File: config.mk
export PLATFORM = ihp-sg13g2
export DESIGN_NAME = plab5_mcore_net_msg_to_mem_req_q
export DESIGN_NICKNAME = d
export VERILOG_FILES = /design/src/rtl/plab5_mcore_net_msg_to_mem_req_q_pkg.sv /design/src/rtl/plab5_mcore_net_msg_to_mem_req_q_unpack.sv /design/src/rtl/plab5_mcore_net_msg_to_mem_req_q.sv
export SDC_FILE = /design/constraint.sdc
export NUM_CORES = 1
export LEC_CHECK = 0
export BUFFER_PORTS_ARGS = -buffer_cell sg13g2_buf_1
export CORE_MARGIN = 20
export CORE_UTILIZATION = 30
export DETAILED_ROUTE_END_ITERATION = 16
export PLACE_DENSITY = 0.49
export SYNTH_ARGS = -nofsm -noshare
export SYNTH_HDL_FRONTEND = slang
export SYNTH_SLANG_ARGS = --single-unit
File: constraint.sdc
create_clock -name clk -period 3.1 [get_ports clk]
set_clock_uncertainty 0.1 [all_clocks]
set_input_delay 0.62 -clock clk [delete_from_list [all_inputs] [get_ports clk]]
set_output_delay 0.62 -clock clk [all_outputs]
set_load 0.05 [all_outputs]
File: src/rtl/plab5_mcore_net_msg_to_mem_req_q_pkg.sv
// Shared field widths and type codes for the bank-side network-to-memory-request adapter.
package plab5_mcore_net_msg_to_mem_req_q_pkg;

   localparam logic [2:0] MEM_REQ_TYPE_READ  = 3'd0;
   localparam logic [2:0] MEM_REQ_TYPE_WRITE = 3'd1;

   function automatic int unsigned mem_len_nbits(input int unsigned md);
      return $clog2(md / 8);
   endfunction

   // Memory request minus its data field; also the payload width less the domain bit.
   function automatic int unsigned mem_req_ctrl_nbits(input int unsigned mo, input int unsigned ma,
                                                      input int unsigned md);
      return 3 + mo + ma + mem_len_nbits(md);
   endfunction

endpackage

File: src/rtl/plab5_mcore_net_msg_to_mem_req_q_unpack.sv
// Combinational splitter: pulls dest/src/req_domain out of a network control word and
// repacks payload + data into a memory request whose opaque top bits carry the source core.
module plab5_mcore_NetMsgUnpack
   import plab5_mcore_net_msg_to_mem_req_q_pkg::*;
#(
   parameter int unsigned p_mem_opaque_nbits  = 8,
   parameter int unsigned p_mem_addr_nbits    = 32,
   parameter int unsigned p_mem_data_nbits    = 32,
   parameter int unsigned p_net_opaque_nbits  = 4,
   parameter int unsigned p_net_srcdest_nbits = 3,
   localparam int unsigned MO  = p_mem_opaque_nbits,
   localparam int unsigned NS  = p_net_srcdest_nbits,
   localparam int unsigned NPC = mem_req_ctrl_nbits(p_mem_opaque_nbits, p_mem_addr_nbits, p_mem_data_nbits),
   localparam int unsigned REQ = NPC + p_mem_data_nbits,
   localparam int unsigned CNB = NPC + 1 + p_net_opaque_nbits + 2 * p_net_srcdest_nbits,
   localparam int unsigned ALN = p_mem_addr_nbits + mem_len_nbits(p_mem_data_nbits)
)(
   input  logic [CNB-1:0]              msg_control,
   input  logic [p_mem_data_nbits-1:0] msg_data,
   output logic [NS-1:0]               dest,
   output logic [NS-1:0]               src,
   output logic                        req_domain,
   output logic [REQ-1:0]              req
);

   logic [2:0]    req_type;
   logic [MO-1:0] pay_opaque;
   logic          unused_bits;

   assign dest       = msg_control[CNB-1 -: NS];
   assign src        = msg_control[CNB-NS-1 -: NS];
   assign req_domain = msg_control[NPC];
   assign req_type   = msg_control[NPC-1 -: 3];
   assign pay_opaque = msg_control[NPC-4 -: MO];

   // Source id overwrites the top opaque bits so the response can be routed back to the core.
   assign req = {req_type, src, pay_opaque[MO-NS-1:0], msg_control[ALN-1:0], msg_data};

   assign unused_bits = ^{msg_control[CNB-2*NS-1 : NPC+1], pay_opaque[MO-1 -: NS]};

endmodule

File: src/rtl/plab5_mcore_net_msg_to_mem_req_q.sv
// Terminates memory-request network messages at one bank: drops misrouted messages (counted),
// repacks the rest and buffers them in a 2-entry queue; 1-cycle latency, no bypass.
module plab5_mcore_net_msg_to_mem_req_q
   import plab5_mcore_net_msg_to_mem_req_q_pkg::*;
#(
   parameter int unsigned p_bank_id           = 0,
   parameter int unsigned p_mem_opaque_nbits  = 8,
   parameter int unsigned p_mem_addr_nbits    = 32,
   parameter int unsigned p_mem_data_nbits    = 32,
   parameter int unsigned p_net_opaque_nbits  = 4,
   parameter int unsigned p_net_srcdest_nbits = 3,
   localparam int unsigned NS  = p_net_srcdest_nbits,
   localparam int unsigned NPC = mem_req_ctrl_nbits(p_mem_opaque_nbits, p_mem_addr_nbits, p_mem_data_nbits),
   localparam int unsigned REQ = NPC + p_mem_data_nbits,
   localparam int unsigned CNB = NPC + 1 + p_net_opaque_nbits + 2 * p_net_srcdest_nbits
)(
   input  logic                        clk,
   input  logic                        reset,
   input  logic                        domain,
   input  logic                        in_val,
   output logic                        in_rdy,
   input  logic [CNB-1:0]              in_msg_control,
   input  logic [p_mem_data_nbits-1:0] in_msg_data,
   output logic                        out_val,
   input  logic                        out_rdy,
   output logic [REQ-1:0]              out_msg,
   output logic                        out_req_domain,
   output logic [7:0]                  drop_count
);

   logic [NS-1:0]  dest;
   logic [NS-1:0]  unused_src;
   logic           req_domain;
   logic [REQ-1:0] req;
   logic           unused_domain;

   plab5_mcore_NetMsgUnpack #(
      .p_mem_opaque_nbits  (p_mem_opaque_nbits),
      .p_mem_addr_nbits    (p_mem_addr_nbits),
      .p_mem_data_nbits    (p_mem_data_nbits),
      .p_net_opaque_nbits  (p_net_opaque_nbits),
      .p_net_srcdest_nbits (p_net_srcdest_nbits)
   ) u_unpack (
      .msg_control (in_msg_control),
      .msg_data    (in_msg_data),
      .dest        (dest),
      .src         (unused_src),
      .req_domain  (req_domain),
      .req         (req)
   );

   assign unused_domain = domain;

   // Storage: data entries are Domain-domain, pointers/count are Control-domain.
   logic [REQ-1:0] entry_msg_q [2];
   logic           entry_dom_q [2];
   logic [1:0]     count_q, count_d;
   logic           enq_ptr_q, enq_ptr_d;
   logic           deq_ptr_q, deq_ptr_d;
   logic [7:0]     drop_count_q, drop_count_d;
   logic           accept, enq, drop, deq;

   assign in_rdy         = (count_q != 2'd2) || out_rdy;
   assign out_val        = (count_q != 2'd0);
   assign out_msg        = entry_msg_q[deq_ptr_q];
   assign out_req_domain = entry_dom_q[deq_ptr_q];
   assign drop_count     = drop_count_q;

   always_comb begin
      accept       = in_val && in_rdy;
      enq          = accept && (dest == NS'(p_bank_id));
      drop         = accept && (dest != NS'(p_bank_id));
      deq          = out_val && out_rdy;
      count_d      = count_q;
      enq_ptr_d    = enq_ptr_q ^ enq;
      deq_ptr_d    = deq_ptr_q ^ deq;
      drop_count_d = drop_count_q;
      case ({enq, deq})
         2'b10:   count_d = count_q + 2'd1;
         2'b01:   count_d = count_q - 2'd1;
         default: count_d = count_q;
      endcase
      if (drop && (drop_count_q != 8'hFF))
         drop_count_d = drop_count_q + 8'd1;
   end

   always_ff @(posedge clk) begin
      if (reset) begin
         count_q      <= 2'd0;
         enq_ptr_q    <= 1'b0;
         deq_ptr_q    <= 1'b0;
         drop_count_q <= 8'd0;
      end else begin
         count_q      <= count_d;
         enq_ptr_q    <= enq_ptr_d;
         deq_ptr_q    <= deq_ptr_d;
         drop_count_q <= drop_count_d;
      end
   end

   always_ff @(posedge clk) begin
      if (enq) begin
         entry_msg_q[enq_ptr_q] <= req;
         entry_dom_q[enq_ptr_q] <= req_domain;
      end
   end

endmodule

==> results of run 1 <==
## worst max-delay path by stage
| stage | endpoint | startpoint |
|---|---|---|
| 6_report | out_msg[67] | deq_ptr_q |
| 5_1_grt | out_msg[67] | deq_ptr_q |
| 2_1_floorplan | out_msg[66] | deq_ptr_q |
| 4_1_cts | out_msg[67] | deq_ptr_q |
| 3_3_place_gp | entry_msg_q[0][62] | in_msg_control[53] |
| 3_5_place_dp | entry_msg_q[0][58] | in_msg_control[53] |
## through the flow
stage | std cells | area, um2 | hold slack [ps] | utilization, % | worst slack (ps)
floorplan | 668 | 14900 | 198.6 | - | 1417
global placement | 853 | 15930 | 208.3 | 35.95 | 765.6
detailed placement | 853 | 15930 | 209.3 | 35.95 | 665.4
CTS | 910 | 17480 | 217.6 | 39.45 | 706.0
global route | 910 | 17480 | 223.2 | 39.45 | 604.9
finish | 910 | 17480 | 213.9 | 39.45 | 781.1
## cell usage in the layout (no fill, tap or decap), types with 3 or more instances in the layout
cell,n
a21oi_1,10
a221oi_1,3
and2_1,3
and4_1,4
buf_1,207
buf_16,16
buf_2,7
buf_8,33
dfrbpq_1,168
inv_1,16
mux2_1,236
nand2_1,5
nand3_1,4
nor2_1,6
nor3_1,7
o21ai_1,3
tiehi,168
## layout make-up
class / instances / area (um2)
Clock buffer: 49 / 1504
Multi-Input combinational cell: 295 / 4872
Sequential cell: 168 / 8230
Timing Repair Buffer: 214 / 1566
Tie cell: 168 / 1219
Inverter: 8 / 43.55
Fill cell: 2706 / 26830
Clock inverter: 8 / 43.55
## power by group through the flow
| stage | registers [uW] | clock network (uW) | logic [uW] |
|---|---|---|---|
| 6_report | 3440 | 2250 | 967 |
| 5_1_grt | 3460 | 2410 | 1040 |
| 4_1_cts | 3440 | 2310 | 985 |
| 3_5_place_dp | 3470 | 0 | 979 |
| 3_3_place_gp | 3470 | 0 | 981 |
| 2_1_floorplan | 3430 | 0 | 758 |
## logic make-up after synthesis
| family | Yosys count |
|---|---|
| muxes | 236 |
| DFF | 168 |
| and+or+nand+nor | 42 |
| buffers and inverters | 37 |
| AOI/OAI and AO/OA | 16 |
| xor gates and xnor gates | 1 |
| other | 1 |
## metal layers
metal / vias to the layer above / track usage [%] / share of wire [%]
Metal4: 0 / 0 / 0.47
Metal2: 2039 / 12.51 / 53
Metal1: 2577 / - / -
Metal5: - / 0 / 0
Metal3: 8 / 9.064 / 47
## sequential cells by signal, summed over array words and instances, names as in the netlist
name	flops
count_q	2
drop_count	8
entry_dom_q	2
deq_ptr_q	1
entry_msg_q	154
enq_ptr_q	1
==> flow_summary.yaml, run 1 <==
power:
  powerDensity_nw_per_um2: 381.0
  design_power_total_uw: 6658
  p_sw_share_pct: 21.38
  p_int_uw: 5233
  p_leak_uw: 1.779
  pwr-share-comb_pct: 14.5
  seqPwrFrac_pct: 51.7
  vdd_drop_max_v: 0.002495
  power.clock.fraction_pct: 33.8
  p_switching_uw: 1424
cts:
  clkTransAtPathRegs_ps: 30
  cts_tree: "done"
  cts_buffers: 49
  ctsResizeCount: 0
  clock-root-buffer: "buf_8"
  cts_buffer_depth: 3
  postCtsSetupBuffers: 0
  clkSinkCount: 168
  htree_levels: 5
  ctsHoldBuffers: 0
  insertion_delay_ps: 370
die:
  rows: 55
  die_y_um: 253.6
  ios: 181
  core_area_um2: 44310
  chipWidth_um: 253.6
  initial_core_util_pct: 30.90
  dieArea_um2: 64330
  tap_cells: 0
placement:
  port_buffers: 172
  dp_hpwl_mm: 19.48
  gp_congestion: 0.5321
drt:
  wire_per_inst_um: 27.78
  drcViolationCount: 0
  routed_via_density: 5.081
  num_vias: 4624
  drt_iter0_markers: 124
  wl_metal4_um: 120
  ant_nets: 0
  wl_metal2_mm: 13.37
  dr_wl_metal3_mm: 11.78
  totalWireLength_mm: 25.28
  firstDrtPassIters: 4
grt:
  overflow: 0
  grt_first_pass_wirelength_mm: 38.53
  grt_pass1_vias: 5421
  grt_max_degree: 17
  grt_usage_pct: 5.308
  antenna_found_initial: 0
critical_path:
  cp.arrival_ps: 1600
  max_stage_delay_ps: 310
  end_kind: "output pin"
  ff2ff_path_depth: 7
  cp.required_ps: 2380
  crit_fanout: 8
  cpLargestDelayFamily: "buffers and inverters"
  rr_endpoint: "entry_msg_q[0][62]"
  crit_cells: 5
  start_kind: "flip-flop"
  crit_buf_inv: 4
  rrSetupSlack_ps: 1350
  crit_slowest_cell: "dfrbpq_1"
  crit_type: "reg2out"
  worstPathCellList: "buf_2 > buf_1 > buf_2 > mux2_1 > buf_1"
  reg2reg_from: "count_q[1]"
synthesis:
  synth_mux_area_share_pct: 31.27
  ys_ff_latch: 168
  synth_top_area_cell: "dfrbpq_1"
  synthXorXnorAreaFrac_pct: 0.1060
  ys_seq_area_share_pct: 60.11
  synthTopCellsByArea: "dfrbpq_1, mux2_1, buf_8"
  syn_area_per_cell_um2: 27.33
  synth_common_cells: "mux2_1, dfrbpq_1, a21oi_1, buf_1"
  synth_compound_area_share_pct: 1.179
  synth_top_area_share_pct: 60.11
  ys_types: 27
  ys.flop_type: "dfrbpq_1"
  synth.most_common_cell: "mux2_1"
  yosysWarnings: 1
  synth_comb_area_leader: "multiplexers"
  synth_area_um2: 13690
  syn_inst: 501
  synthSimpleGateAreaFrac_pct: 3.021
cells_and_area:
  antenna_cells: 0
  synthToLayoutAreaGrowth_pct: 27.66
  fin_nets: 997
  drive_gt1_share_pct: 6.374
status:
  status: "finished with violations"
  failed_checks: "fanout limit"
timing:
  timing.fmax_ghz: 0.4312
  rsz0062_at_grt: "no"
  final.min_clock_period_ps: 2319
  finalSetupViolCount: 0
  timing.setup.tns_ps: 0
  drv_fanout: 1
  worst_slew_pin_slew_ps: 394.6
  slew_headroom_pct: 84.26
  finalHoldViolCount: 0
  period_share_pct: 74.80
  finalMaxSlewViolations: 0
worst_hold_path:
  min_path_cells: 1
  hold_end: "entry_msg_q[0][46]"
  hold_start: "entry_msg_q[0][46]"
  hold_path_class: "reg2reg"
flow_run:
  maxCapViolCount: 0
No activity file was read; power rests on OpenSTA's default activity.
==> run 2, diff against run 1 <==
--- a/config.mk
+++ b/config.mk
@@ -5,6 +5,7 @@
 export SDC_FILE = /design/constraint.sdc
 export NUM_CORES = 1
 export LEC_CHECK = 0
+export ABC_AREA = 1
 export BUFFER_PORTS_ARGS = -buffer_cell sg13g2_buf_1
 export CORE_MARGIN = 20
 export CORE_UTILIZATION = 30
==> constraint.sdc (replaced) <==
create_clock -name clk -period 2.3 [get_ports clk]
set_clock_uncertainty 0.1 [all_clocks]
set_input_delay 0.46 -clock clk [delete_from_list [all_inputs] [get_ports clk]]
set_output_delay 0.46 -clock clk [all_outputs]
set_load 0.05 [all_outputs]
==> run 2 against run 1 <==
Against the previous run: the flow still finishes with violations (fanout limit); combinational power rose to 2.5 times the previous value; first-iteration DRC count up 13%; via count up 26%; sequential share of layout area down 1.3 points; design area up 2.8%; critical path type unchanged; critical endpoint is now out_msg[19].
==> flow_summary.yaml, run 2 <==
status:
  status: "finished with violations"
  failed_checks: "fanout limit"
timing:
  drv_fanout: 1
  finalSetupViolCount: 0
  timing.fmax_ghz: 0.4842
  slew_headroom_pct: 85.15
  timing.setup.tns_ps: 0
  finalHoldViolCount: 0
  rsz0062_at_grt: "no"
  final.min_clock_period_ps: 2065
  finalMaxSlewViolations: 0
  hold_slack_ps: 143.2
  worst_slew_pin_slew_ps: 372.3
  period_share_pct: 89.79
critical_path:
  crit_buf_inv: 4
  end_kind: "output pin"
  cpLargestDelayFamily: "buffers and inverters"
  max_stage_delay_ps: 340
  worstPathCellList: "buf_8 > buf_2 > buf_1 > mux2_1 > buf_1"
  crit_fanout: 8
  crit_slowest_cell: "dfrbpq_1"
  cp.required_ps: 1740
  crit_type: "reg2out"
  start_kind: "flip-flop"
  cp_common_cell: "buf_1"
  cp.arrival_ps: 1510
placement:
  dp_hpwl_mm: 20.95
  dpl_cell_area_um2: 16420
  gp_congestion: 0.5390
  port_buffers: 172
  dpl.cell_count: 1132
cells_and_area:
  final_cell_mix: "buf_1, dfrbpq_1, tiehi"
  layout_commonest_cell: "buf_1"
  fin_nets: 1276
  final_area_um2: 17970
  antenna_cells: 0
  final_cells: 1189
  layout.filler_cells: 2850
  synthToLayoutAreaGrowth_pct: 28.89
  regMostFlops: "entry_msg_q"
  drive_gt1_share_pct: 6.644
  largest_reg_flops: 154
grt:
  grt_usage_pct: 5.596
  overflow: 0
  grt_first_pass_wirelength_mm: 42.02
  grt_max_degree: 17
  grt_pass1_vias: 6457
  antenna_found_initial: 0
drt:
  firstDrtPassIters: 4
  wire_per_inst_um: 22.55
  dr_wl_metal3_mm: 13.32
  drt_iter0_markers: 140
  wl_metal4_um: 42
  num_vias: 5810
  totalWireLength_mm: 26.81
  wl_metal2_mm: 13.45
  routed_via_density: 4.886
  ant_nets: 0
  drcViolationCount: 0
synthesis:
  syn_inst: 758
  synth_top_area_share_pct: 59.03
  synth_common_cells: "dfrbpq_1, nand2_1, inv_1"
  yosysWarnings: 1
  synth.most_common_cell: "dfrbpq_1"
  ys_types: 22
  ys_ff_latch: 168
  synth_top_area_cell: "dfrbpq_1"
  synthTopCellsByArea: "dfrbpq_1, mux2_1, a21oi_1"
  synth_area_um2: 13940
  syn_area_per_cell_um2: 18.39
  ys_seq_area_share_pct: 59.03
  ys.flop_type: "dfrbpq_1"
die:
  initial_core_util_pct: 30.63
  tap_cells: 0
  ios: 181
  die_y_um: 255.6
  rows: 56
  dieArea_um2: 65320
  chipWidth_um: 255.6
  core_area_um2: 45520
cts:
  insertion_delay_ps: 370
  postCtsSetupBuffers: 0
  htree_levels: 5
  clock-root-buffer: "buf_8"
  cts_buffers: 49
  clkSinkCount: 168
  cts_tree: "done"
  ctsHoldBuffers: 0
  ctsResizeCount: 0
  cts_buffer_depth: 3
  clkTransAtPathRegs_ps: 30
power:
  vdd_drop_max_v: 0.01395
  powerDensity_nw_per_um2: 588.6
  p_leak_uw: 1.813
flow_run:
  maxCapViolCount: 0
worst_hold_path:
  hold_path_class: "in2reg"
run 2: cell type report:
type / instances / area (um2) / share of cell area (%)
flip-flops and latches: 168 / 8230 / 45.80
tie cells: 168 / 1219 / 6.785
clock inverters: 8 / 43.55 / 0.2423
inverters: 92 / 502.6 / 2.797
repair buffers: 253 / 1905 / 10.60
multi-input cells: 451 / 4565 / 25.40
clock buffers: 49 / 1504 / 8.370
run 2: report_power, final:
part,switching (uW),internal [uW],total [uW]
clock,975,2070,3050
combinational,1610,815,2430
sequential,223,4880,5100
total,2810,7760,10600
run 2: logic make-up after synthesis:
kind of cell | after synthesis | synth area share, %
buf+inv | 138 | 8.173
xor+xnor | 4 | 0.4164
simple gates | 203 | 11.22
mux | 78 | 10.15
flops | 168 | 59.03
compound gates | 166 | 10.96
other cells | 1 | 0.05206
run 2: worst paths after layout:
| check | startpoint | end | slack [ps] | depth (start not counted) |
|---|---|---|---|---|
| min reg2reg | entry_msg_q[0][68] | entry_msg_q[0][68] | 190 | 2 |
| max reg2reg | count_q[0] | entry_msg_q[1][59] | 870 | 9 |
| min | reset | drop_count[7] | 140 | 2 |
| max | deq_ptr_q | out_msg[19] | 230 | 5 |
run 2: metal layers:
layer | part of all wire, % | global-route usage [%]
Metal4 | 0.16 | 0
Metal3 | 50 | 10.22
Metal2 | 50 | 12.34
Metal5 | 0 | 0
run 2: worst reg2reg max path: cells and delay by family, from the launching register on:
family / cells / stage delay (ps)
buf+inv: 3 / 520
flops: 1 / 220
simple gates: 5 / 400
compound gates: 1 / 70
run 2: metrics by stage:
stage / setup WS [ps] / util (%) / total power [uW]
after detailed placement: 489.5 / 36.08 / 7609
final: 234.8 / 39.48 / 10580
after floorplan: 937.9 / - / 6960
after CTS: 149.7 / 39.48 / 10710
after global routing: 58.32 / 39.48 / 11050
after global placement: 522.8 / 36.08 / 7589
==> run 3, diff against run 2 <==
--- a/config.mk
+++ b/config.mk
@@ -8,9 +8,9 @@
 export ABC_AREA = 1
 export BUFFER_PORTS_ARGS = -buffer_cell sg13g2_buf_1
 export CORE_MARGIN = 20
-export CORE_UTILIZATION = 30
+export CORE_UTILIZATION = 55
 export DETAILED_ROUTE_END_ITERATION = 16
-export PLACE_DENSITY = 0.49
+export PLACE_DENSITY_LB_ADDON = 0.2
 export SYNTH_ARGS = -nofsm -noshare
 export SYNTH_HDL_FRONTEND = slang
 export SYNTH_SLANG_ARGS = --single-unit
==> run 3 against run 2 <==
Against the previous run: the run still ends with fanout limit unresolved; design area down 0.68%; via count about the same; global-route usage up 2.8 points; combinational power about the same; sequential share of layout area up 0.31 points; critical path depth down 1; register-to-register slack worse by 80 ps; non-clock buffer count down 8; clock power about the same; routed wire length down 7.6%; maximum frequency up 1.9%; cell count down 0.67%; critical path type unchanged; critical endpoint is now out_msg[47].
==> flow_summary.yaml, run 3 (synthesis gave the netlist of run 2 again) <==
cells_and_area:
  final_cell_mix: "buf_1, dfrbpq_1, tiehi"
  largest_reg_flops: 154
  drive_gt1_share_pct: 5.843
  layout.filler_cells: 1131
  register_area_um2: 8230
  antenna_cells: 0
  regMostFlops: "entry_msg_q"
  final_area_um2: 17850
  layout_commonest_cell: "buf_1"
  synthToLayoutAreaGrowth_pct: 28.02
  fin_nets: 1268
  multi_input_area_um2: 4565
grt:
  grt_max_degree: 17
  overflow: 0
  antenna_found_initial: 0
  grt_usage_pct: 8.417
  grt_first_pass_wirelength_mm: 38.47
  grt_pass1_vias: 6094
power:
  powerDensity_nw_per_um2: 590.2
  p_leak_uw: 0.5333
  vdd_drop_max_v: 0.01319
critical_path:
  cp-endpoint: "out_msg[47]"
  cp.required_ps: 1740
  crit_fanout: 8
  start_kind: "flip-flop"
  ff2ff_path_depth: 9
  crit_cells: 4
  rr_endpoint: "entry_msg_q[1][42]"
  cpLargestDelayFamily: "buffers and inverters"
  end_kind: "output pin"
  worstPathCellList: "buf_1 > buf_1 > mux2_1 > buf_1"
  cp_common_cell: "buf_1"
  cp-startpoint: "deq_ptr_q"
  cp.arrival_ps: 1470
  rrSetupSlack_ps: 790
  crit_buf_inv: 3
  crit_slowest_cell: "buf_1"
  reg2reg_from: "count_q[0]"
  crit_type: "reg2out"
  max_stage_delay_ps: 260
drt:
  routed_via_density: 4.917
  wl_metal2_mm: 13.91
  drt_iter0_markers: 169
  drcViolationCount: 0
  wire_per_inst_um: 20.97
  ant_nets: 0
  totalWireLength_mm: 24.77
  dr_wl_metal3_mm: 10.53
  num_vias: 5807
  wl_metal4_um: 333
  firstDrtPassIters: 4
placement:
  dp_hpwl_mm: 19.36
  dpl_cell_area_um2: 16300
  gp_congestion: 0.5409
  port_buffers: 172
cts:
  ctsHoldBuffers: 0
  clkTransAtPathRegs_ps: 30
  clkSinkCount: 168
  clock-root-buffer: "buf_8"
  cts_buffer_depth: 3
  ctsResizeCount: 0
  postCtsSetupBuffers: 0
  insertion_delay_ps: 370
  htree_levels: 5
  cts_buffers: 49
  cts_tree: "done"
timing:
  period_share_pct: 88.14
  finalMaxSlewViolations: 0
  final.min_clock_period_ps: 2027
  slew_headroom_pct: 87.30
  hold_slack_ps: 161.4
  timing.setup.tns_ps: 0
  finalSetupViolCount: 0
  rsz0062_at_grt: "no"
  finalHoldViolCount: 0
  worst_slew_pin_slew_ps: 318.4
  drv_fanout: 1
  timing.fmax_ghz: 0.4933
die:
  dieArea_um2: 39690
  die_y_um: 199.2
  initial_core_util_pct: 56.62
  rows: 41
  ios: 181
  core_area_um2: 24620
  chipWidth_um: 199.2
  tap_cells: 0
flow_run:
  maxCapViolCount: 0
status:
  failed_checks: "fanout limit"
  status: "finished with violations"
worst_hold_path:
  hold_path_class: "in2reg"
[run 3: changes by cell type in the layout (fill, tap and decap cells not counted)]
cell / before / now
buf_4: 3 / 0
buf_8: 35 / 33
buf_1: 240 / 242
buf_2: 8 / 3
[run 3: tightest hold or removal path: cells and delay by family]
| family | cells | cell delay, ps |
|---|---|---|
| buffers and inverters | 2 | 90 |
| AO/OA/AOI/OAI | 1 | 50 |
[run 3: area by class of cell]
cell class	instances	area share, %
Sequential cell	168	46.11
Multi-Input combinational cell	451	25.58
Timing Repair Buffer	245	9.993
Clock buffer	49	8.427
Tie cell	168	6.831
Inverter	92	2.816
Clock inverter	8	0.2440
[run 3: worst min-delay path by stage]
stage,slack [ps],to,start,cells past startpoint
2_1_floorplan,170,entry_dom_q[0],entry_dom_q[0],2
3_3_place_gp,180,entry_msg_q[0][0],entry_msg_q[0][0],2
3_5_place_dp,180,entry_msg_q[0][43],entry_msg_q[0][43],2
4_1_cts,120,entry_msg_q[1][49],in_msg_control[17],3
5_1_grt,140,entry_msg_q[1][9],in_msg_data[9],3
6_report,160,entry_msg_q[1][9],in_msg_data[9],3
[run 3: stage by stage]
step / power (uW) / std cells / worst slack [ps] / util, %
floorplan: 6960 / 925 / 937.9 / -
global placement: 7512 / 1124 / 504.5 / 66.20
detailed placement: 7562 / 1124 / 460.6 / 66.20
CTS: 10610 / 1181 / 231.7 / 72.49
global route: 10940 / 1181 / 155.3 / 72.49
finish: 10530 / 1181 / 272.8 / 72.49
[run 3: per-layer routing]
metal	GRT usage (%)	share of wire, %
Metal2	21.83	56
Metal5	0	0
Metal4	0	1.3
Metal3	12.86	43
[run 3: power by group]
group          internal, uW  switching, uW
Clock                  2070            948
Combinational           798           1620
Sequential             4880            222
Total                  7750           2790
